$ cat src/rtl/code_nco_ctx_sched.sv
// Context scheduler that time-multiplexes one code NCO across CH_NUM channels.
// Each round: for every enabled channel read context, load the NCO, run blk_len strobes, write back.
module code_nco_ctx_sched #(
  parameter int unsigned CH_NUM = 32,
  parameter int unsigned CH_W   = 5
) (
  input  logic              clk,
  input  logic              rst_b,
  input  logic              round_start,
  input  logic              round_abort,
  input  logic [CH_NUM-1:0] ch_enable,
  input  logic [7:0]        blk_len,
  output logic              ctx_rd_en,
  output logic              ctx_wr_en,
  output logic [CH_W-1:0]   ctx_addr,
  input  logic [71:0]       ctx_rd_data,
  output logic [39:0]       ctx_wr_data,
  output logic [31:0]       nco_code_freq,
  output logic              nco_phase_en,
  output logic [31:0]       nco_phase_ld,
  output logic              nco_jump_en,
  output logic [7:0]        nco_jump_ld,
  output logic              nco_fill_finished,
  output logic              nco_data_down_en,
  input  logic [31:0]       nco_phase_cur,
  input  logic [7:0]        nco_jump_cur,
  output logic [CH_W-1:0]   cur_ch,
  output logic              busy,
  output logic              round_done,
  output logic              round_overrun
);

  localparam int unsigned LEN_W = 8;
  localparam int unsigned ST_W  = 3;

  localparam logic [ST_W-1:0] S_IDLE = 3'd0;
  localparam logic [ST_W-1:0] S_SCAN = 3'd1;
  localparam logic [ST_W-1:0] S_RD   = 3'd2;
  localparam logic [ST_W-1:0] S_LD   = 3'd3;
  localparam logic [ST_W-1:0] S_FILL = 3'd4;
  localparam logic [ST_W-1:0] S_RUN  = 3'd5;
  localparam logic [ST_W-1:0] S_SAVE = 3'd6;

  logic [ST_W-1:0]   r_state;
  logic [CH_NUM-1:0] r_pending;
  logic [LEN_W-1:0]  r_blk_len;
  logic [LEN_W-1:0]  r_cnt;
  logic [CH_W-1:0]   r_cur_ch;

  logic              r_ctx_rd_en;
  logic              r_ctx_wr_en;
  logic [CH_W-1:0]   r_ctx_addr;
  logic [31:0]       r_nco_code_freq;
  logic              r_nco_ld;
  logic              r_nco_fill;
  logic              r_nco_down;
  logic              r_busy;
  logic              r_round_done;
  logic              r_round_overrun;

  logic [ST_W-1:0]   w_state_nxt;
  logic [CH_NUM-1:0] w_pending_nxt;
  logic [LEN_W-1:0]  w_blk_len_nxt;
  logic [LEN_W-1:0]  w_cnt_nxt;
  logic [CH_W-1:0]   w_cur_ch_nxt;
  logic              w_any;
  logic [CH_W-1:0]   w_low_idx;
  logic              w_done_nxt;
  logic              w_overrun_nxt;

  // Lowest pending channel; descending scan so the last hit is the lowest index.
  always_comb begin
    w_any     = 1'b0;
    w_low_idx = '0;
    for (int i = int'(CH_NUM) - 1; i >= 0; i--) begin
      if (r_pending[i]) begin
        w_any     = 1'b1;
        w_low_idx = CH_W'(i);
      end
    end
  end

  always_ff @(posedge clk or negedge rst_b) begin
    if (!rst_b) begin
      r_state   <= S_IDLE;
      r_pending <= '0;
      r_blk_len <= '0;
      r_cnt     <= '0;
      r_cur_ch  <= '0;
    end else begin
      r_state   <= w_state_nxt;
      r_pending <= w_pending_nxt;
      r_blk_len <= w_blk_len_nxt;
      r_cnt     <= w_cnt_nxt;
      r_cur_ch  <= w_cur_ch_nxt;
    end
  end

  always_comb begin
    w_state_nxt   = r_state;
    w_pending_nxt = r_pending;
    w_blk_len_nxt = r_blk_len;
    w_cnt_nxt     = r_cnt;
    w_cur_ch_nxt  = r_cur_ch;
    case (r_state)
      S_IDLE: begin
        if (round_start && !round_abort) begin
          w_state_nxt   = S_SCAN;
          w_pending_nxt = ch_enable;
          w_blk_len_nxt = blk_len;
          w_cur_ch_nxt  = '0;
        end
      end
      S_SCAN: begin
        if (w_any) begin
          w_cur_ch_nxt             = w_low_idx;
          w_pending_nxt[w_low_idx] = 1'b0;
          w_state_nxt              = S_RD;
        end else begin
          w_state_nxt = S_IDLE;
        end
      end
      S_RD:   w_state_nxt = S_LD;
      S_LD:   w_state_nxt = S_FILL;
      S_FILL: begin
        if (r_blk_len == '0) begin
          w_state_nxt = S_SAVE;
        end else begin
          w_state_nxt = S_RUN;
          w_cnt_nxt   = r_blk_len;
        end
      end
      S_RUN: begin
        w_cnt_nxt = r_cnt - LEN_W'(1);
        if (r_cnt <= LEN_W'(1)) begin
          w_state_nxt = S_SAVE;
        end
      end
      S_SAVE:  w_state_nxt = S_SCAN;
      default: w_state_nxt = S_IDLE;
    endcase
    // Abort overrides everything outside IDLE; the SAVE cycle's write is already on the bus.
    if (round_abort && (r_state != S_IDLE)) begin
      w_state_nxt   = S_IDLE;
      w_pending_nxt = '0;
    end
  end

  assign w_done_nxt    = (w_state_nxt == S_SCAN) && (w_pending_nxt == '0);
  assign w_overrun_nxt = round_start && !round_abort && (r_state != S_IDLE);

  // Strobes registered from the next state so they line up with their state cycle.
  always_ff @(posedge clk or negedge rst_b) begin
    if (!rst_b) begin
      r_ctx_rd_en     <= 1'b0;
      r_ctx_wr_en     <= 1'b0;
      r_ctx_addr      <= '0;
      r_nco_ld        <= 1'b0;
      r_nco_fill      <= 1'b0;
      r_nco_down      <= 1'b0;
      r_busy          <= 1'b0;
      r_round_done    <= 1'b0;
      r_round_overrun <= 1'b0;
    end else begin
      r_ctx_rd_en     <= (w_state_nxt == S_RD);
      r_ctx_wr_en     <= (w_state_nxt == S_SAVE);
      r_ctx_addr      <= ((w_state_nxt == S_RD) || (w_state_nxt == S_SAVE)) ? w_cur_ch_nxt : '0;
      r_nco_ld        <= (w_state_nxt == S_LD);
      r_nco_fill      <= (w_state_nxt == S_FILL);
      r_nco_down      <= (w_state_nxt == S_RUN);
      r_busy          <= (w_state_nxt != S_IDLE);
      r_round_done    <= w_done_nxt;
      r_round_overrun <= w_overrun_nxt;
    end
  end

  always_ff @(posedge clk or negedge rst_b) begin
    if (!rst_b) begin
      r_nco_code_freq <= '0;
    end else if (r_state == S_LD) begin
      r_nco_code_freq <= ctx_rd_data[71:40];
    end
  end

  // Data paths are gated by their registered strobes so they read zero when idle.
  assign nco_phase_ld      = r_nco_ld ? ctx_rd_data[39:8] : '0;
  assign nco_jump_ld       = r_nco_ld ? ctx_rd_data[7:0]  : '0;
  assign ctx_wr_data       = r_ctx_wr_en ? {nco_phase_cur, nco_jump_cur} : '0;

  assign ctx_rd_en         = r_ctx_rd_en;
  assign ctx_wr_en         = r_ctx_wr_en;
  assign ctx_addr          = r_ctx_addr;
  assign nco_code_freq     = r_nco_code_freq;
  assign nco_phase_en      = r_nco_ld;
  assign nco_jump_en       = r_nco_ld;
  assign nco_fill_finished = r_nco_fill;
  assign nco_data_down_en  = r_nco_down;
  assign cur_ch            = r_cur_ch;
  assign busy              = r_busy;
  assign round_done        = r_round_done;
  assign round_overrun     = r_round_overrun;

endmodule

$ cat config.mk
export PLATFORM = asap7
export DESIGN_NAME = code_nco_ctx_sched
export DESIGN_NICKNAME = d
export VERILOG_FILES = /design/src/rtl/code_nco_ctx_sched.sv
export SDC_FILE = /design/constraint.sdc
export NUM_CORES = 1
export LEC_CHECK = 0
export ABC_AREA = 0
export BUFFER_PORTS_ARGS = -buffer_cell BUFx2_ASAP7_75t_R
export CORE_MARGIN = 1.5
export CORE_UTILIZATION = 46
export CORNER = TC
export CTS_CLUSTER_DIAMETER = 40
export DETAILED_ROUTE_END_ITERATION = 8
export PLACE_DENSITY = 0.91
export SLEW_MARGIN = 20
export SYNTH_ARGS = -nofsm -noshare
export SYNTH_HDL_FRONTEND = slang
export SYNTH_SLANG_ARGS = --single-unit
$ cat constraint.sdc
# times in ps, capacitances in fF
create_clock -name clk -period 450 [get_ports clk]
set_input_delay 22.5 -clock clk [delete_from_list [all_inputs] [get_ports clk]]
set_output_delay 22.5 -clock clk [all_outputs]
set_load 10 [all_outputs]
$ cat asap7_excerpts/config.mk
# Some lines of asap7/config.mk
# A value set with ?= is a default, which the design's own settings replace.
export DONT_USE_CELLS          = *x1p*_ASAP7* *xp*_ASAP7*
export DONT_USE_CELLS          += SDF* ICG*
export PLACE_DENSITY ?= 0.60
export MIN_ROUTING_LAYER       ?= M2
export MIN_CLK_ROUTING_LAYER   ?= M4
export MAX_ROUTING_LAYER       ?= M7
$ cat asap7_excerpts/tech.lef
# Some lines of asap7/lef/asap7_tech_1x_201209.lef
LAYER M2
  TYPE ROUTING ;
  DIRECTION HORIZONTAL ;
  WIDTH 0.018 ;
  PITCH 0.045 0.036 ;
END M2
LAYER M3
  TYPE ROUTING ;
  DIRECTION VERTICAL ;
  PITCH 0.036 ;
  WIDTH 0.018 ;
END M3
LAYER M4
  TYPE ROUTING ;
  DIRECTION HORIZONTAL ;
  PITCH 0.048 ;
  WIDTH 0.024 ;
END M4
LAYER M5
  TYPE ROUTING ;
  DIRECTION VERTICAL ;
  PITCH 0.048 ;
  WIDTH 0.024 ;
END M5
LAYER M6
  TYPE ROUTING ;
  DIRECTION HORIZONTAL ;
  PITCH 0.064 ;
  WIDTH 0.032 ;
END M6
LAYER M7
  TYPE ROUTING ;
  DIRECTION VERTICAL ;
  PITCH 0.064 ;
  WIDTH 0.032 ;
  TYPE ROUTING ;
  DIRECTION VERTICAL ;
END M7
# Some lines of asap7/lef/asap7sc7p5t_28_R_1x_220121a.lef
SITE asap7sc7p5t
  CLASS CORE ;
  SIZE 0.054 BY 0.270 ;
END asap7sc7p5t
$ cat asap7_excerpts/setRC.tcl
# Some lines of asap7/setRC.tcl
# kohm/um and fF/um, for estimates until the routed wires are extracted.
set_layer_rc -layer M2 -resistance 4.62311E-02 -capacitance 1.84542E-01
set_layer_rc -layer M3 -resistance 3.63251E-02 -capacitance 1.53955E-01
set_layer_rc -layer M4 -resistance 2.03083E-02 -capacitance 1.89434E-01
set_layer_rc -layer M5 -resistance 1.93005E-02 -capacitance 1.71593E-01
set_layer_rc -layer M6 -resistance 1.18619E-02 -capacitance 1.76146E-01
set_layer_rc -layer M7 -resistance 1.25311E-02 -capacitance 1.47030E-01
set_wire_rc -signal -resistance 3.23151E-02 -capacitance 1.73323E-01
set_wire_rc -clock -resistance 5.13971E-02 -capacitance 1.44549E-01
$ cat asap7_excerpts/cells.lib
/* Parts of the Liberty data used for synthesis and timing (excerpt, values as in the source).
   Cells: for some kinds of gate, the type with the most instances after synthesis (run 1). Some
   cells of the worst setup path after layout (run 1) are included. Delay tables are given for some
   arcs of that path, cut to the rows and columns near its slews and loads. Of an arc's conditions,
   only those that set its delay on the path are kept. The other tables are samples, cut to their
   first index points. Units and nominal conditions, the same in each file, are given once. Other
   cells, attributes and tables are omitted. */
/* asap7/lib/NLDM/asap7sc7p5t_AO_RVT_TT_nldm_211120.lib.gz */
library (asap7sc7p5t_AO_RVT_TT_nldm_211120) {
  delay_model : table_lookup;
  capacitive_load_unit (1,ff);
  leakage_power_unit : "1pW";
  time_unit : "1ps";
  voltage_unit : "1V";
  nom_temperature : 25;
  nom_voltage : 0.7;
  operating_conditions (PVT_0P7V_25C) {
    process : 1;
    temperature : 25;
    voltage : 0.7;
  }
  lu_table_template (delay_template_7x7_x1) {
    variable_1 : input_net_transition;
    variable_2 : total_output_net_capacitance;
  }
  cell (AO21x1_ASAP7_75t_R) {
    area : 0.08748;
    leakage_power () {
      value : 121.333;
    }
    pin (Y) {
      direction : output;
      function : "(A1 * A2) + (B)";
      timing () {
        related_pin : "B";
        timing_sense : positive_unate;
        timing_type : combinational;
        when : "(!A1 * A2)";
        cell_rise (delay_template_7x7_x1) {
          index_1 ("20, 40");
          index_2 ("0.72, 1.44");
          values ( \
            "18.483, 21.5831", \
            "22.6296, 25.7789" \
          );
        }
      }
    }
    pin (A1) {
      direction : input;
      capacitance : 0.556025;
      rise_capacitance : 0.556025;
      fall_capacitance : 0.547479;
    }
    pin (A2) {
      direction : input;
      capacitance : 0.57002;
      rise_capacitance : 0.57002;
      fall_capacitance : 0.56961;
    }
    pin (B) {
      direction : input;
      capacitance : 0.570737;
      rise_capacitance : 0.56451;
      fall_capacitance : 0.570737;
    }
  }
}
/* asap7/lib/NLDM/asap7sc7p5t_INVBUF_RVT_TT_nldm_220122.lib.gz */
library (asap7sc7p5t_INVBUF_RVT_TT_nldm_211120) {
  lu_table_template (delay_template_7x7_x1) {
    variable_1 : input_net_transition;
    variable_2 : total_output_net_capacitance;
  }
  cell (BUFx3_ASAP7_75t_R) {
    area : 0.08748;
    pin (Y) {
      direction : output;
      function : "A";
      timing () {
        related_pin : "A";
        timing_sense : positive_unate;
        timing_type : combinational;
        cell_fall (delay_template_7x7_x1) {
          index_1 ("40, 80");
          index_2 ("1.44, 2.88");
          values ( \
            "28.2286, 30.5576", \
            "36.802, 39.3076" \
          );
        }
      }
    }
    pin (A) {
      direction : input;
      capacitance : 0.62959;
      rise_capacitance : 0.62959;
      fall_capacitance : 0.629566;
    }
  }
  cell (INVx1_ASAP7_75t_R) {
    area : 0.04374;
    leakage_power () {
      value : 51.1588;
    }
    pin (Y) {
      direction : output;
      function : "!A";
    }
    pin (A) {
      direction : input;
      capacitance : 0.619928;
      rise_capacitance : 0.619928;
      fall_capacitance : 0.619647;
    }
  }
}
/* asap7/lib/NLDM/asap7sc7p5t_OA_RVT_TT_nldm_211120.lib.gz */
library (asap7sc7p5t_OA_RVT_TT_nldm_211120) {
  lu_table_template (delay_template_7x7_x1) {
    variable_1 : input_net_transition;
    variable_2 : total_output_net_capacitance;
  }
  cell (OA21x2_ASAP7_75t_R) {
    area : 0.10206;
    pin (Y) {
      direction : output;
      function : "(A1 * B) + (A2 * B)";
      timing () {
        related_pin : "A1";
        timing_sense : positive_unate;
        timing_type : combinational;
        cell_fall (delay_template_7x7_x1) {
          index_1 ("5, 10, 20, 40");
          index_2 ("1.44, 2.88, 5.76");
          values ( \
            "23.8591, 27.3456, 33.0815", \
            "25.1168, 28.5936, 34.3381", \
            "27.6404, 31.1131, 36.8611", \
            "32.2388, 35.7356, 41.5246" \
          );
        }
      }
    }
    pin (A1) {
      direction : input;
      capacitance : 0.554684;
      rise_capacitance : 0.547145;
      fall_capacitance : 0.554684;
    }
    pin (A2) {
      direction : input;
      capacitance : 0.584891;
      rise_capacitance : 0.583924;
      fall_capacitance : 0.584891;
    }
    pin (B) {
      direction : input;
      capacitance : 0.572654;
      rise_capacitance : 0.572654;
      fall_capacitance : 0.565111;
    }
  }
}
/* asap7/lib/NLDM/asap7sc7p5t_SEQ_RVT_TT_nldm_220123.lib */
library (asap7sc7p5t_SEQ_RVT_TT_nldm_220123) {
  power_lut_template (passive_power_template_7x1) {
    variable_1 : input_transition_time;
  }
  cell (DFFASRHQNx1_ASAP7_75t_R) {
    area : 0.37908;
    leakage_power () {
      value : 288.555;
    }
    pin (QN) {
      direction : output;
      function : "IQN";
    }
    pin (CLK) {
      direction : input;
      capacitance : 0.462899;
      rise_capacitance : 0.462899;
      fall_capacitance : 0.461096;
      internal_power () {
        when : "(!D * !RESETN * !SETN * !QN)";
        rise_power (passive_power_template_7x1) {
          index_1 ("5, 10");
          values ( \
            "0.267014, 0.264108" \
          );
        }
      }
    }
    pin (D) {
      direction : input;
      capacitance : 0.561679;
      rise_capacitance : 0.561679;
      fall_capacitance : 0.558755;
    }
    pin (RESETN) {
      direction : input;
      capacitance : 0.73979;
      rise_capacitance : 0.73979;
      fall_capacitance : 0.737324;
    }
    pin (SETN) {
      direction : input;
      capacitance : 1.07945;
      rise_capacitance : 1.07724;
      fall_capacitance : 1.07945;
    }
    ff (IQN,IQNN) {
      clear : "!SETN";
      clocked_on : "CLK";
      next_state : "!D";
      preset : "!RESETN";
    }
  }
}
/* asap7/lib/NLDM/asap7sc7p5t_SIMPLE_RVT_TT_nldm_211120.lib.gz */
library (asap7sc7p5t_SIMPLE_RVT_TT_nldm_211120) {
  lu_table_template (delay_template_7x7_x1) {
    variable_1 : input_net_transition;
    variable_2 : total_output_net_capacitance;
  }
  power_lut_template (power_template_7x7_x1) {
    variable_1 : input_transition_time;
    variable_2 : total_output_net_capacitance;
  }
  cell (AND2x2_ASAP7_75t_R) {
    area : 0.08748;
    leakage_power () {
      value : 149.786;
    }
    pin (Y) {
      direction : output;
      function : "(A * B)";
      internal_power () {
        related_pin : "B";
        rise_power (power_template_7x7_x1) {
          index_1 ("5, 10, 20");
          index_2 ("1.44, 2.88");
          values ( \
            "0.175097, 0.183024", \
            "0.171715, 0.179555", \
            "0.165623, 0.170173" \
          );
        }
      }
    }
    pin (A) {
      direction : input;
      capacitance : 0.483326;
      rise_capacitance : 0.483326;
      fall_capacitance : 0.470103;
    }
    pin (B) {
      direction : input;
      capacitance : 0.526322;
      rise_capacitance : 0.526025;
      fall_capacitance : 0.526322;
    }
  }
  cell (AND5x1_ASAP7_75t_R) {
    area : 0.11664;
    pin (Y) {
      direction : output;
      function : "(A * B * C * D * E)";
      timing () {
        related_pin : "A";
        timing_sense : positive_unate;
        timing_type : combinational;
        cell_rise (delay_template_7x7_x1) {
          index_1 ("10, 20");
          index_2 ("5.76, 11.52");
          values ( \
            "56.1739, 79.6921", \
            "58.4816, 82.0331" \
          );
        }
      }
    }
    pin (A) {
      direction : input;
      capacitance : 0.515454;
      rise_capacitance : 0.513543;
      fall_capacitance : 0.515454;
    }
    pin (B) {
      direction : input;
      capacitance : 0.467662;
      rise_capacitance : 0.467662;
      fall_capacitance : 0.45698;
    }
    pin (C) {
      direction : input;
      capacitance : 0.466734;
      rise_capacitance : 0.466734;
      fall_capacitance : 0.454886;
    }
    pin (D) {
      direction : input;
      capacitance : 0.468173;
      rise_capacitance : 0.468173;
      fall_capacitance : 0.455267;
    }
    pin (E) {
      direction : input;
      capacitance : 0.505024;
      rise_capacitance : 0.505024;
      fall_capacitance : 0.491115;
    }
  }
  cell (NAND2x1_ASAP7_75t_R) {
    area : 0.08748;
    pin (Y) {
      direction : output;
      function : "(!A) + (!B)";
      timing () {
        related_pin : "B";
        timing_sense : negative_unate;
        timing_type : combinational;
        cell_fall (delay_template_7x7_x1) {
          index_1 ("20, 40, 80");
          index_2 ("0.72, 1.44, 2.88");
          values ( \
            "10.2158, 13.1088, 17.7457", \
            "12.9037, 16.8992, 23.1671", \
            "15.9811, 21.3879, 30.0204" \
          );
        }
      }
    }
    pin (A) {
      direction : input;
      capacitance : 0.990183;
      rise_capacitance : 0.990183;
      fall_capacitance : 0.953971;
    }
    pin (B) {
      direction : input;
      capacitance : 0.990331;
      rise_capacitance : 0.988843;
      fall_capacitance : 0.990331;
    }
  }
  cell (NOR2x2_ASAP7_75t_R) {
    area : 0.1458;
    pin (Y) {
      direction : output;
      function : "(!A * !B)";
      timing () {
        related_pin : "B";
        timing_sense : negative_unate;
        timing_type : combinational;
        cell_rise (delay_template_7x7_x1) {
          index_1 ("10, 20, 40");
          index_2 ("1.44, 2.88");
          values ( \
            "9.89096, 12.8734", \
            "12.4282, 16.01", \
            "15.8227, 20.4957" \
          );
        }
      }
    }
    pin (A) {
      direction : input;
      capacitance : 1.93079;
      rise_capacitance : 1.86264;
      fall_capacitance : 1.93079;
    }
    pin (B) {
      direction : input;
      capacitance : 2.05083;
      rise_capacitance : 2.05083;
      fall_capacitance : 2.04352;
    }
  }
}
Cells and area after synthesis (run 1), for the excerpt's cell types
{ "synth_cells_by_type": {"columns": ["cell", "n", "area_um2"], "rows": [
  ["AND2x2", 148, 12.947],
  ["INVx1", 121, 5.293],
  ["DFFASRHQNx1", 101, 38.287],
  ["AO21x1", 89, 7.786],
  ["NAND2x1", 35, 3.062],
  ["OA21x2", 11, 1.123],
  ["AND5x1", 4, 0.467],
  ["BUFx3", 1, 0.087],
  ["other types (28)", 226, 25.063],
  ["total", 736, 94.114]
]} }

Worst setup path after layout (run 1), arc by arc
Extracted parasitics: loads include the wires, and delays are computed at the effective capacitance, not at the whole load.
{ "layout_launch": {"path_type": "register to register", "launch_clk_at_ps": 68.1} }
{ "layout_path_arcs": {"columns": ["cell", "pins", "edge_in_out", "wire_delay_in_ps", "input_transition_ps", "fanout", "output_load_fF", "arc_delay_ps"], "rows": [
  ["DFFASRHQNx1", "CLK->QN", "rise->fall", 0.0, 31.1, 6, 4.23, 81.5],
  ["BUFx3", "A->Y", "fall->fall", 0.4, 49.0, 1, 1.35, 30.0],
  ["NAND2x1", "A->Y", "fall->rise", 0.2, 9.4, 2, 1.48, 15.1],
  ["AO21x1", "B->Y", "rise->rise", 0.1, 25.3, 1, 0.65, 19.3],
  ["AND4x1", "D->Y", "rise->rise", 0.0, 11.0, 1, 1.36, 34.3],
  ["NAND2x1", "B->Y", "rise->fall", 0.2, 20.2, 2, 1.32, 12.6],
  ["OA21x2", "A1->Y", "fall->fall", 0.2, 14.5, 3, 4.77, 33.3],
  ["NOR2x2", "B->Y", "fall->rise", 0.3, 23.5, 2, 2.72, 16.3],
  ["AO21x1", "A2->Y", "rise->rise", 0.2, 20.3, 2, 1.99, 26.8],
  ["AND5x2", "C->Y", "rise->rise", 0.2, 22.2, 1, 1.54, 42.0],
  ["AND5x1", "D->Y", "rise->rise", 0.2, 16.9, 1, 1.02, 43.1],
  ["AND5x1", "A->Y", "rise->rise", 0.1, 18.8, 1, 1.02, 38.8],
  ["AND4x2", "C->Y", "rise->rise", 0.1, 18.8, 1, 0.87, 36.2]
]} }
{ "layout_path_end": {"t_arrival_ps": 499.7, "t_required_ps": 501.8, "setup_slack_ps": 2.1} }

==> results of run 1 <==
-- metal layers --
| metal | track usage [%] | vias to the layer above | part of all wire [%] |
|---|---|---|---|
| M4 | 4.90 | 152 | 17 |
| M2 | 26.7 | 4760 | 31 |
| M1 | - | 3367 | - |
| M7 | 0 | - | 0 |
| M6 | 0 | 0 | 0 |
| M5 | 4.40 | 2 | 5.3 |
| M3 | 24.4 | 1016 | 47 |
-- power by group through the flow --
| stage | logic, uW | registers (uW) | clock network (uW) |
|---|---|---|---|
| after floorplan | 1170 | 469 | 0 |
| after global placement | 1540 | 466 | 0 |
| after detailed placement | 1560 | 469 | 0 |
| after CTS | 1590 | 461 | 146 |
| after global routing | 1740 | 469 | 156 |
| final | 1700 | 464 | 145 |
-- worst min-delay path, delay by kind of cell --
| kind | cells | cell delay [ps] |
|---|---|---|
| AOI/OAI and AO/OA | 1 | 18 |
| and+or+nand+nor | 1 | 19 |
| buffers and inverters | 2 | 32 |
-- per-stage QoR --
| stage | setup WS (ps) | setup TNS [ps] |
|---|---|---|
| 2_1_floorplan | 1.07 | 0 |
| 3_3_place_gp | 6.87 | 0 |
| 3_5_place_dp | 0.0844 | 0 |
| 4_1_cts | 0.790 | 0 |
| 5_1_grt | -1.60 | -1.60 |
| 6_report | 2.10 | 0 |
-- what timing repair did --
action / 4_1_cts / 5_1_grt
pin swaps: 2 / 11
setup buffers: 2 / 7
gates resized for setup: 0 / 12
setup endpoints to repair: 1 / 1
hold endpoints to repair: 117 / 14
hold buffers: 78 / 14
-- cell usage in the layout (no fill, tap or decap), types with 2 or more instances in the layout --
| cell type | n |
|---|---|
| AND4x2 | 3 |
| NOR2x1 | 18 |
| AO221x1 | 7 |
| AO32x1 | 2 |
| CKINVDCx5p33 | 2 |
| BUFx3 | 54 |
| AO31x2 | 9 |
| AND5x1 | 3 |
| OA22x2 | 6 |
| INVx5 | 2 |
| DFFASRHQNx1 | 101 |
| NAND2x1 | 34 |
| OR2x2 | 6 |
| AND4x1 | 22 |
| OR3x1 | 28 |
| AOI211x1 | 2 |
| AO21x1 | 88 |
| TIEHIx1 | 101 |
| BUFx6f | 10 |
| AND3x1 | 24 |
| OA21x2 | 11 |
| AND2x2 | 146 |
| BUFx2 | 377 |
| AOI22x1 | 13 |
| OA211x2 | 10 |
| INVx1 | 121 |
| NAND2x2 | 2 |
| AOI21x1 | 13 |
| AND5x2 | 2 |
| BUFx4 | 9 |
| OAI22x1 | 3 |
| AND2x4 | 2 |
| OAI21x1 | 9 |
| AO22x1 | 5 |
-- how the worst min path moves through the flow --
stage,startpoint,end,slack [ps]
floorplan,rst_b,busy,1
global placement,round_start,round_overrun,46
detailed placement,round_start,round_overrun,46
CTS,ch_enable[17],r_pending[17],0.02
global route,ctx_rd_data[45],nco_code_freq[5],-2
finish,ctx_rd_data[45],nco_code_freq[5],3
-- area by class of cell --
type,instances,share of cell area [%]
clock buffer,9,0.679
clock inverter,6,0.797
inverter,121,3.91
multi-input combinational,478,35.8
sequential,101,28.3
tap,104,2.24
tie,101,3.27
timing repair buffer,442,25.0
-- sequential cells by signal, summed over array words and instances, names as in the netlist --
signal,count
nco_code_freq,32
r_pending,32
r_blk_len,8
r_cnt,8
ctx_addr,5
cur_ch,5
r_state,3
busy,1
ctx_rd_en,1
ctx_wr_en,1
nco_data_down_en,1
nco_fill_finished,1
nco_jump_en,1
round_done,1
round_overrun,1
-- cells by family (layout without fill, tap and decap cells) --
logic type | count (synthesis) | in the layout
compound gates | 184 | 184
xor+xnor | 1 | 1
buf+inv | 156 | 578
flops | 101 | 101
other cells | 1 | 101
simple gates | 293 | 293
==> impl_metrics.env, run 1 <==
export IMPL_outcome="complete, no violations"
export IMPL_path_class="register to register"
export IMPL_num_antenna_cells=0
export IMPL_syn_inst=736
export IMPL_grt_pass1_vias=8397
export IMPL_fin_area_um2=135
export IMPL_route_detailed_drc=0
export IMPL_startpoint_type="register"
export IMPL_core_area_um2=200
export IMPL_maxClockFrequency_mhz=2230
export IMPL_setup_viol=0
export IMPL_regToRegSetupSlack_ps=2
export IMPL_hold_depth=4
export IMPL_ant_nets=0
export IMPL_drt_pass1_iter_count=6
export IMPL_placed_area_um2=125
export IMPL_endpoint_kind="register"
export IMPL_fin_crit_sh_pct=99.5
export IMPL_ff2ff_path_depth=12
export IMPL_comb_power_share_pct=73.6
export IMPL_syn2layout_area_growth_pct=43.8
export IMPL_cp_depth=12
export IMPL_wl_m2_um=1030
export IMPL_power_total_uw=2300
export IMPL_ys_top_cells_by_count="148 x AND2x2, 121 x INVx1, 101 x DFFASRHQNx1"
export IMPL_maxSlewViolCount=0
export IMPL_pwr_density_cell_nw_per_um2=17000
export IMPL_relSlewSlack_pct=26.6
export IMPL_drive_gt1_share_pct=52.6
export IMPL_multi_input_area_um2=48.5
export IMPL_seqCellArea_um2=38.3
export IMPL_cts_tree="done"
export IMPL_grt_use_total_pct=12.3
export IMPL_power_share_clock_pct=6.3
export IMPL_path_clk_slew_ps=33
export IMPL_cp_max_fo=6
export IMPL_hold_ws_ps=3.12
export IMPL_route_m3_wl_um=1540
export IMPL_slowest_stage="DFFASRHQNx1"
export IMPL_m4_length_um=550
export IMPL_slowest_delay_ps=82
export IMPL_cts_inserted_buffers=9
export IMPL_synth_top_area_share_pct=40.7
export IMPL_hold_viol_final=0
export IMPL_cts_sinks=101
export IMPL_synth_xor_area_share_pct=0.170
export IMPL_yosysSeqAreaShare_pct=40.7
export IMPL_tightestPinTransition_ps=235
export IMPL_timing_critical_path_buf_inv=1
export IMPL_ys_types=36
export IMPL_ys_warnings_count=1
export IMPL_internal_power_uw=1130
export IMPL_die_w_um=17.3
export IMPL_fin_cells=1362
export IMPL_max_cap_violations=0
export IMPL_portBuffers=286
export IMPL_overflow=0
export IMPL_cts_max_level=3
export IMPL_switching_share_pct=51.1
export IMPL_worstPathCellList="BUFx3 -> NAND2x1 -> AO21x1 -> AND4x1 -> NAND2x1 -> OA21x2 -> NOR2x2 -> AO21x1 -> AND5x2 -> AND5x1 -> AND5x1 -> AND4x2"
export IMPL_drt_wl_total_um=3290
export IMPL_nNetsFinal=1410
export IMPL_arrival_ps=500
export IMPL_synth_fa_ha_area_share_pct=0
export IMPL_async_flop_share_pct=100
export IMPL_crit_end="round_done"
export IMPL_synth_cell_area_um2=94.1
export IMPL_dp_cells=1244
export IMPL_timing_rr_end="round_done"
export IMPL_drt_initial_drc_count=285
export IMPL_num_vias=9297
export IMPL_min_path_type="input port to register"
export IMPL_crit_start="r_pending[11]"
export IMPL_reg2reg_from="r_pending[11]"
export IMPL_critical_path_required_ps=502
export IMPL_final_util_pct=67.6
export IMPL_io_pins=287
export IMPL_peakVddDrop_v=0.00672
export IMPL_die_y_um=17.3
export IMPL_yosys_most_used_dff="DFFASRHQNx1"
export IMPL_clk_path_buf_depth=2
export IMPL_cts_root_buf="BUFx4"
export IMPL_post_synth_cell_area_avg_um2=0.128
export IMPL_vias_per_cell=6.83
export IMPL_p_seq_share_pct=20.1
export IMPL_grt_pass1_wl_um=4720
export IMPL_dieArea_um2=299
export IMPL_yosysTopAreaCell="DFFASRHQNx1"
export IMPL_fin_skew_ps=5.30
export IMPL_ys_ff_latch=101
export IMPL_start_util_pct=47.0
export IMPL_grt_max_degree=54
export IMPL_fillers=883
export IMPL_synth_most_common_cell="AND2x2"
export IMPL_p_switching_uw=1180
export IMPL_hpwl_um=2420
export IMPL_num_rows=52
export IMPL_synth_compound_area_share_pct=22.5
export IMPL_period_needed_ps=448
export IMPL_yosys_area_share_simple_pct=28.2
export IMPL_synth_area_leaders="DFFASRHQNx1 41%, AND2x2 14%, AO21x1 8.3%, INVx1 5.6%, NAND2x1 3.3%"
export IMPL_p_leak_uw=0.113
export IMPL_wire_per_inst_um=2.42
export IMPL_gp_congestion=0.624
export IMPL_synth_comb_area_leader="simple AND/OR/NAND/NOR gates"
export IMPL_clkLatencyLatePin_ps=69
export IMPL_cp_top_family="simple AND/OR/NAND/NOR gates"
No activity file was read; power rests on OpenSTA's default activity.
==> run 2, diff against run 1 <==
- CORE_UTILIZATION: 46 -> 51
- PLACE_DENSITY: 0.91 -> 0.95
- clock period: 450 -> 470 ps (I/O delays scaled with it)
==> run 2 against run 1 <==
Against the previous run:
- hold slack better by 0.84 ps
- register-to-register slack better by 5 ps
- design area is 3.5% lower
- flip-flop and latch count stayed put
- global-route usage is 1.0 points higher
- critical path type unchanged
- sequential share of layout area is 1.0 points higher
==> impl_metrics.env, run 2 (synthesized netlist as in run 1, its figures left out) <==
export IMPL_outcome="complete, no violations"
export IMPL_tightestPinTransition_ps=228
export IMPL_final_common_cell="BUFx2"
export IMPL_grt_use_total_pct=13.4
export IMPL_comb_power_share_pct=70.9
export IMPL_fillers=791
export IMPL_use_m2_pct=27.8
export IMPL_overflow=0
export IMPL_hold_path_startpoint="ch_enable[23]"
export IMPL_slowest_stage="DFFASRHQNx1"
export IMPL_cp_top_family="simple AND/OR/NAND/NOR gates"
export IMPL_gp_congestion=0.609
export IMPL_p_leak_uw=0.108
export IMPL_relSlewSlack_pct=28.7
export IMPL_die_w_um=16.6
export IMPL_maxClockFrequency_mhz=2160
export IMPL_io_pins=287
export IMPL_crit_top_cell="AND5x1"
export IMPL_hpwl_um=2390
export IMPL_peakVddDrop_v=0.00572
export IMPL_grt_pass1_wl_um=4680
export IMPL_critical_path_required_ps=523
export IMPL_post_cts_resized=0
export IMPL_grt_pass1_vias=8149
export IMPL_route_detailed_drc=0
export IMPL_drt_pass1_iter_count=4
export IMPL_hold_viol_final=0
export IMPL_endpoint_kind="register"
export IMPL_syn2layout_area_growth_pct=38.8
export IMPL_dieArea_um2=275
export IMPL_dp_slack_ps=11.3
export IMPL_num_rows=49
export IMPL_cts_max_level=3
export IMPL_dp_cells=1216
export IMPL_setup_viol=0
export IMPL_crit_start="r_pending[0]"
export IMPL_gr_usage_m4_pct=5.81
export IMPL_start_util_pct=52.5
export IMPL_core_area_um2=179
export IMPL_startpoint_type="register"
export IMPL_nNetsFinal=1367
export IMPL_grt_max_degree=71
export IMPL_drt_wl_total_um=3160
export IMPL_top_usage_layer="M2"
export IMPL_slowest_delay_ps=69
export IMPL_path_class="register to register"
export IMPL_pwr_density_cell_nw_per_um2=15700
export IMPL_rsz0062_at_grt="false"
export IMPL_cts_inserted_buffers=9
export IMPL_final_cell_mix="363 x BUFx2, 148 x AND2x2, 121 x INVx1"
export IMPL_ant_nets=0
export IMPL_p_switching_uw=1070
export IMPL_num_vias=9169
export IMPL_worstPathCellList="AND4x2 -> AND5x2 -> NAND2x2 -> OA211x2 -> OA21x2 -> AO21x1 -> NOR2x1 -> AND5x1 -> AND5x1 -> AND5x1 -> AND4x2"
export IMPL_fin_setup_tns_ps=0
export IMPL_period_needed_ps=463
export IMPL_switching_share_pct=52.3
export IMPL_fin_skew_ps=5.85
export IMPL_num_antenna_cells=0
export IMPL_clkLatencyLatePin_ps=69
export IMPL_max_cap_violations=0
export IMPL_p_seq_share_pct=22.0
export IMPL_drt_initial_drc_count=216
export IMPL_cts_root_buf="BUFx4"
export IMPL_arrival_ps=515
export IMPL_vias_per_cell=6.98
export IMPL_reg2reg_from="r_pending[0]"
export IMPL_clk_path_buf_depth=2
export IMPL_wire_per_inst_um=2.41
export IMPL_grtUsagem3_pct=26.4
export IMPL_min_path_type="input port to register"
export IMPL_cts_tree="done"
export IMPL_internal_power_uw=977
export IMPL_portBuffers=286
export IMPL_maxSlewViolCount=0
export IMPL_drive_gt1_share_pct=50.5
export IMPL_fin_crit_sh_pct=98.5
export IMPL_path_clk_slew_ps=32
export IMPL_power_share_clock_pct=7.2
export IMPL_timing_critical_path_buf_inv=0
export IMPL_cp_max_fo=4
export IMPL_fin_cells=1314
export IMPL_cts_sinks=101
export IMPL_worst_slack_ps=7.28
export IMPL_die_y_um=16.6
[run 2: changes by cell type in the layout (fill, tap and decap cells not counted), moves of 2 or more]
cell	previous run	this run
AND2x2	146	148
AND2x4	2	0
BUFx10	0	2
BUFx2	377	363
BUFx3	54	29
BUFx6f	10	8
CKINVDCx5p33	2	0
INVx3	0	2
[run 2: tightest hold or removal path, stage by stage]
cell and delay [ps]:
BUFx2 15, NAND2x1 13, AO221x1 30, INVx1 9
[run 2: stage by stage]
step / power [uW] / hold WS (ps) / instance area [um^2] / util [%]
final: 2050 / 3.96 / 131 / 72.8
after global routing: 2100 / 0.504 / 131 / 72.8
after CTS: 2020 / 0.696 / 130 / 72.4
after detailed placement: 1870 / 45.0 / 123 / 68.4
after global placement: 1850 / 45.1 / 123 / 68.4
after floorplan: 1570 / 2.34 / 98.5 / -
[run 2: final cells by class]
class                      count  area [um^2]  share of cell area, %
clock buffer                  12         1.40                   1.07
sequential                   101         38.3                   29.3
inverter                     121         5.29                   4.05
timing repair buffer         399         30.1                   23.0
tie                          101         4.42                   3.38
tap                           98         2.86                   2.19
multi-input combinational    478         47.9                   36.7
clock inverter                 4        0.350                  0.268
[run 2: worst paths after layout]
check,end,slack [ps],cells after the start
setup / recovery,round_done,7,11
hold / removal,r_pending[23],4,4
max in group asynchronous,r_cnt[2],322,4
hold reg to reg,cur_ch[1],58,1
setup reg to reg,round_done,7,11
min in group asynchronous,r_pending[21],11,3
[run 2: timing repair]
action                     4_1_cts  5_1_grt
hold buffers                    76        1
setup buffers                    0        1
setup endpoints to repair        0        1
hold endpoints to repair       120        9
[run 2: routing by layer]
layer / wire [um] / part of all wire [%] / up-vias
M2: 927 / 29 / 4695
M1: - / - / 3283
M4: 551 / 17 / 180
M3: 1490 / 47 / 1011
M7: 0 / 0 / -
M6: 0 / 0 / 0
M5: 192 / 6.1 / 0
[run 2: power by group through the flow]
stage	Clock (uW)	Combinational, uW	Sequential, uW
floorplan	0	1120	449
global placement	0	1400	452
detailed placement	0	1410	455
CTS	148	1430	447
global route	156	1490	455
finish	147	1450	450
==> run 3, diff against run 2 <==
- GPL_ROUTABILITY_DRIVEN: unset -> 0
- HOLD_SLACK_MARGIN: unset -> 2.0
- MAX_ROUTING_LAYER: unset -> M5
==> run 3 against run 2 <==
Against the previous run:
- routed wire length decreased by 0.13%
- clock skew decreased by 0.49 ps
- sequential share of layout area down 0.34 points
- critical endpoint unchanged
==> impl_metrics.env, run 3 (synthesized netlist as in run 1, its figures left out) <==
export IMPL_cts_max_level=3
export IMPL_core_area_um2=179
export IMPL_dp_cells=1216
export IMPL_clkLatencyLatePin_ps=67
export IMPL_fin_area_um2=132
export IMPL_final_common_cell="BUFx2"
export IMPL_portBuffers=286
export IMPL_hold_depth=5
export IMPL_crit_start="r_pending[11]"
export IMPL_maxSlewViolCount=0
export IMPL_period_needed_ps=460
export IMPL_p_seq_share_pct=21.9
export IMPL_drive_gt1_share_pct=51.0
export IMPL_cts_inserted_buffers=9
export IMPL_die_w_um=16.6
export IMPL_num_rows=49
export IMPL_hpwl_um=2400
export IMPL_fin_crit_sh_pct=97.9
export IMPL_reg2reg_from="r_pending[11]"
export IMPL_crit_end="round_done"
export IMPL_post_cts_resized=0
export IMPL_cts_sinks=101
export IMPL_fin_skew_ps=5.36
export IMPL_start_util_pct=52.5
export IMPL_route_detailed_drc=0
export IMPL_overflow=0
export IMPL_power_share_clock_pct=7.7
export IMPL_timing_rr_end="round_done"
export IMPL_cts_tree="done"
export IMPL_drt_initial_drc_count=290
export IMPL_maxClockFrequency_mhz=2170
export IMPL_cp_max_fo=7
export IMPL_drt_pass1_iter_count=6
export IMPL_vias_per_cell=6.94
export IMPL_arrival_ps=510
export IMPL_fillers=837
export IMPL_p_switching_uw=1070
export IMPL_dieArea_um2=275
export IMPL_comb_power_share_pct=70.4
export IMPL_hold_viol_final=0
export IMPL_min_path_type="input port to register"
export IMPL_clk_path_buf_depth=2
export IMPL_critical_path_required_ps=520
export IMPL_syn2layout_area_growth_pct=40.4
export IMPL_ff2ff_path_depth=11
export IMPL_startpoint_type="register"
export IMPL_switching_share_pct=52.0
export IMPL_path_clk_slew_ps=31
export IMPL_wire_per_inst_um=2.38
export IMPL_cts_root_buf="BUFx4"
export IMPL_num_antenna_cells=0
export IMPL_die_y_um=16.6
export IMPL_fin_setup_tns_ps=0
export IMPL_drt_wl_total_um=3160
export IMPL_grt_use_total_pct=17.2
export IMPL_num_vias=9201
export IMPL_max_cap_violations=0
export IMPL_nNetsFinal=1379
export IMPL_grt_max_degree=81
export IMPL_p_leak_uw=0.110
export IMPL_internal_power_uw=990
export IMPL_relSlewSlack_pct=50.8
export IMPL_fin_cells=1326
export IMPL_grt_pass1_vias=8178
export IMPL_io_pins=287
export IMPL_tightestPinTransition_ps=157
export IMPL_regToRegSetupSlack_ps=10
export IMPL_grt_pass1_wl_um=4660
export IMPL_peakVddDrop_v=0.00543
export IMPL_placed_area_um2=123
export IMPL_path_class="register to register"
export IMPL_setup_viol=0
export IMPL_rsz0062_at_grt="false"
export IMPL_final_cell_mix="372 x BUFx2, 148 x AND2x2, 121 x INVx1"
export IMPL_endpoint_kind="register"
export IMPL_ant_nets=0
export IMPL_pwr_density_cell_nw_per_um2=15600
export IMPL_outcome="complete, no violations"
[run 3: cell types whose count changed in the layout (fill, tap and decap cells not counted)]
cell	previous run	this run
BUFx2	363	372
BUFx16f	0	2
BUFx8	0	2
INVx3	2	0
BUFx3	29	30
BUFx6f	8	7
INVx4	0	1
[run 3: cell type report]
cell class	count	area, um^2	share of cell area [%]
Multi-Input combinational cell	478	47.9	36.3
Timing Repair Buffer	411	31.4	23.8
Clock inverter	3	0.292	0.221
Inverter	121	5.29	4.00
Clock buffer	13	1.68	1.27
Tie cell	101	4.42	3.34
Sequential cell	101	38.3	29.0
Tap cell	98	2.86	2.16
[run 3: power by group through the flow]
stage | clock network [uW] | registers (uW) | logic (uW)
after floorplan | 0 | 449 | 1120
after global placement | 0 | 452 | 1400
after detailed placement | 0 | 455 | 1410
after CTS | 159 | 448 | 1420
after global routing | 168 | 455 | 1490
final | 158 | 451 | 1450
[run 3: worst min-delay path by stage]
stage,endpoint,slack (ps),from
CTS,r_pending[25],3,ch_enable[25]
global route,nco_code_freq[19],2,ctx_rd_data[59]
detailed placement,round_overrun,45,round_start
floorplan,busy,2,rst_b
finish,r_pending[20],7,ch_enable[20]
global placement,round_overrun,45,round_start
[run 3: routing by layer]
metal / wire length [um] / up-vias / track usage (%)
M6: 0 / 0 / -
M7: 0 / - / -
M2: 982 / 4720 / 28.3
M3: 1520 / 1004 / 27.0
M4: 489 / 170 / 4.40
M5: 165 / 0 / 4.68
M1: - / 3307 / -
[run 3: stage by stage]
step           worst slack (ps)  power [uW]  hold WS [ps]  util (%)
6_report                   9.70        2060          6.62      73.7
5_1_grt                   0.185        2110          2.22      73.7
4_1_cts                    3.34        2030          2.78      72.6
3_5_place_dp               7.86        1860          45.4      68.3
3_3_place_gp               14.0        1850          45.0      68.3
2_1_floorplan              21.1        1570          2.34         -
[run 3: worst max-delay path, stage by stage, from the launching register on]
cell and delay [ps]:
DFFASRHQNx1 84, AND4x1 44, AND2x2 32, NAND2x2 14, OA211x2 33, OA21x2 26, AO21x1 29, NOR2x1 13
AND5x1 43, AND5x1 42, AND5x1 44, AND4x2 36
[run 3: timing repair]
item,4_1_cts,5_1_grt
setup endpoints to repair,0,1
setup buffers,0,1
endpoints found under the hold margin,72,22
hold buffers,78,9
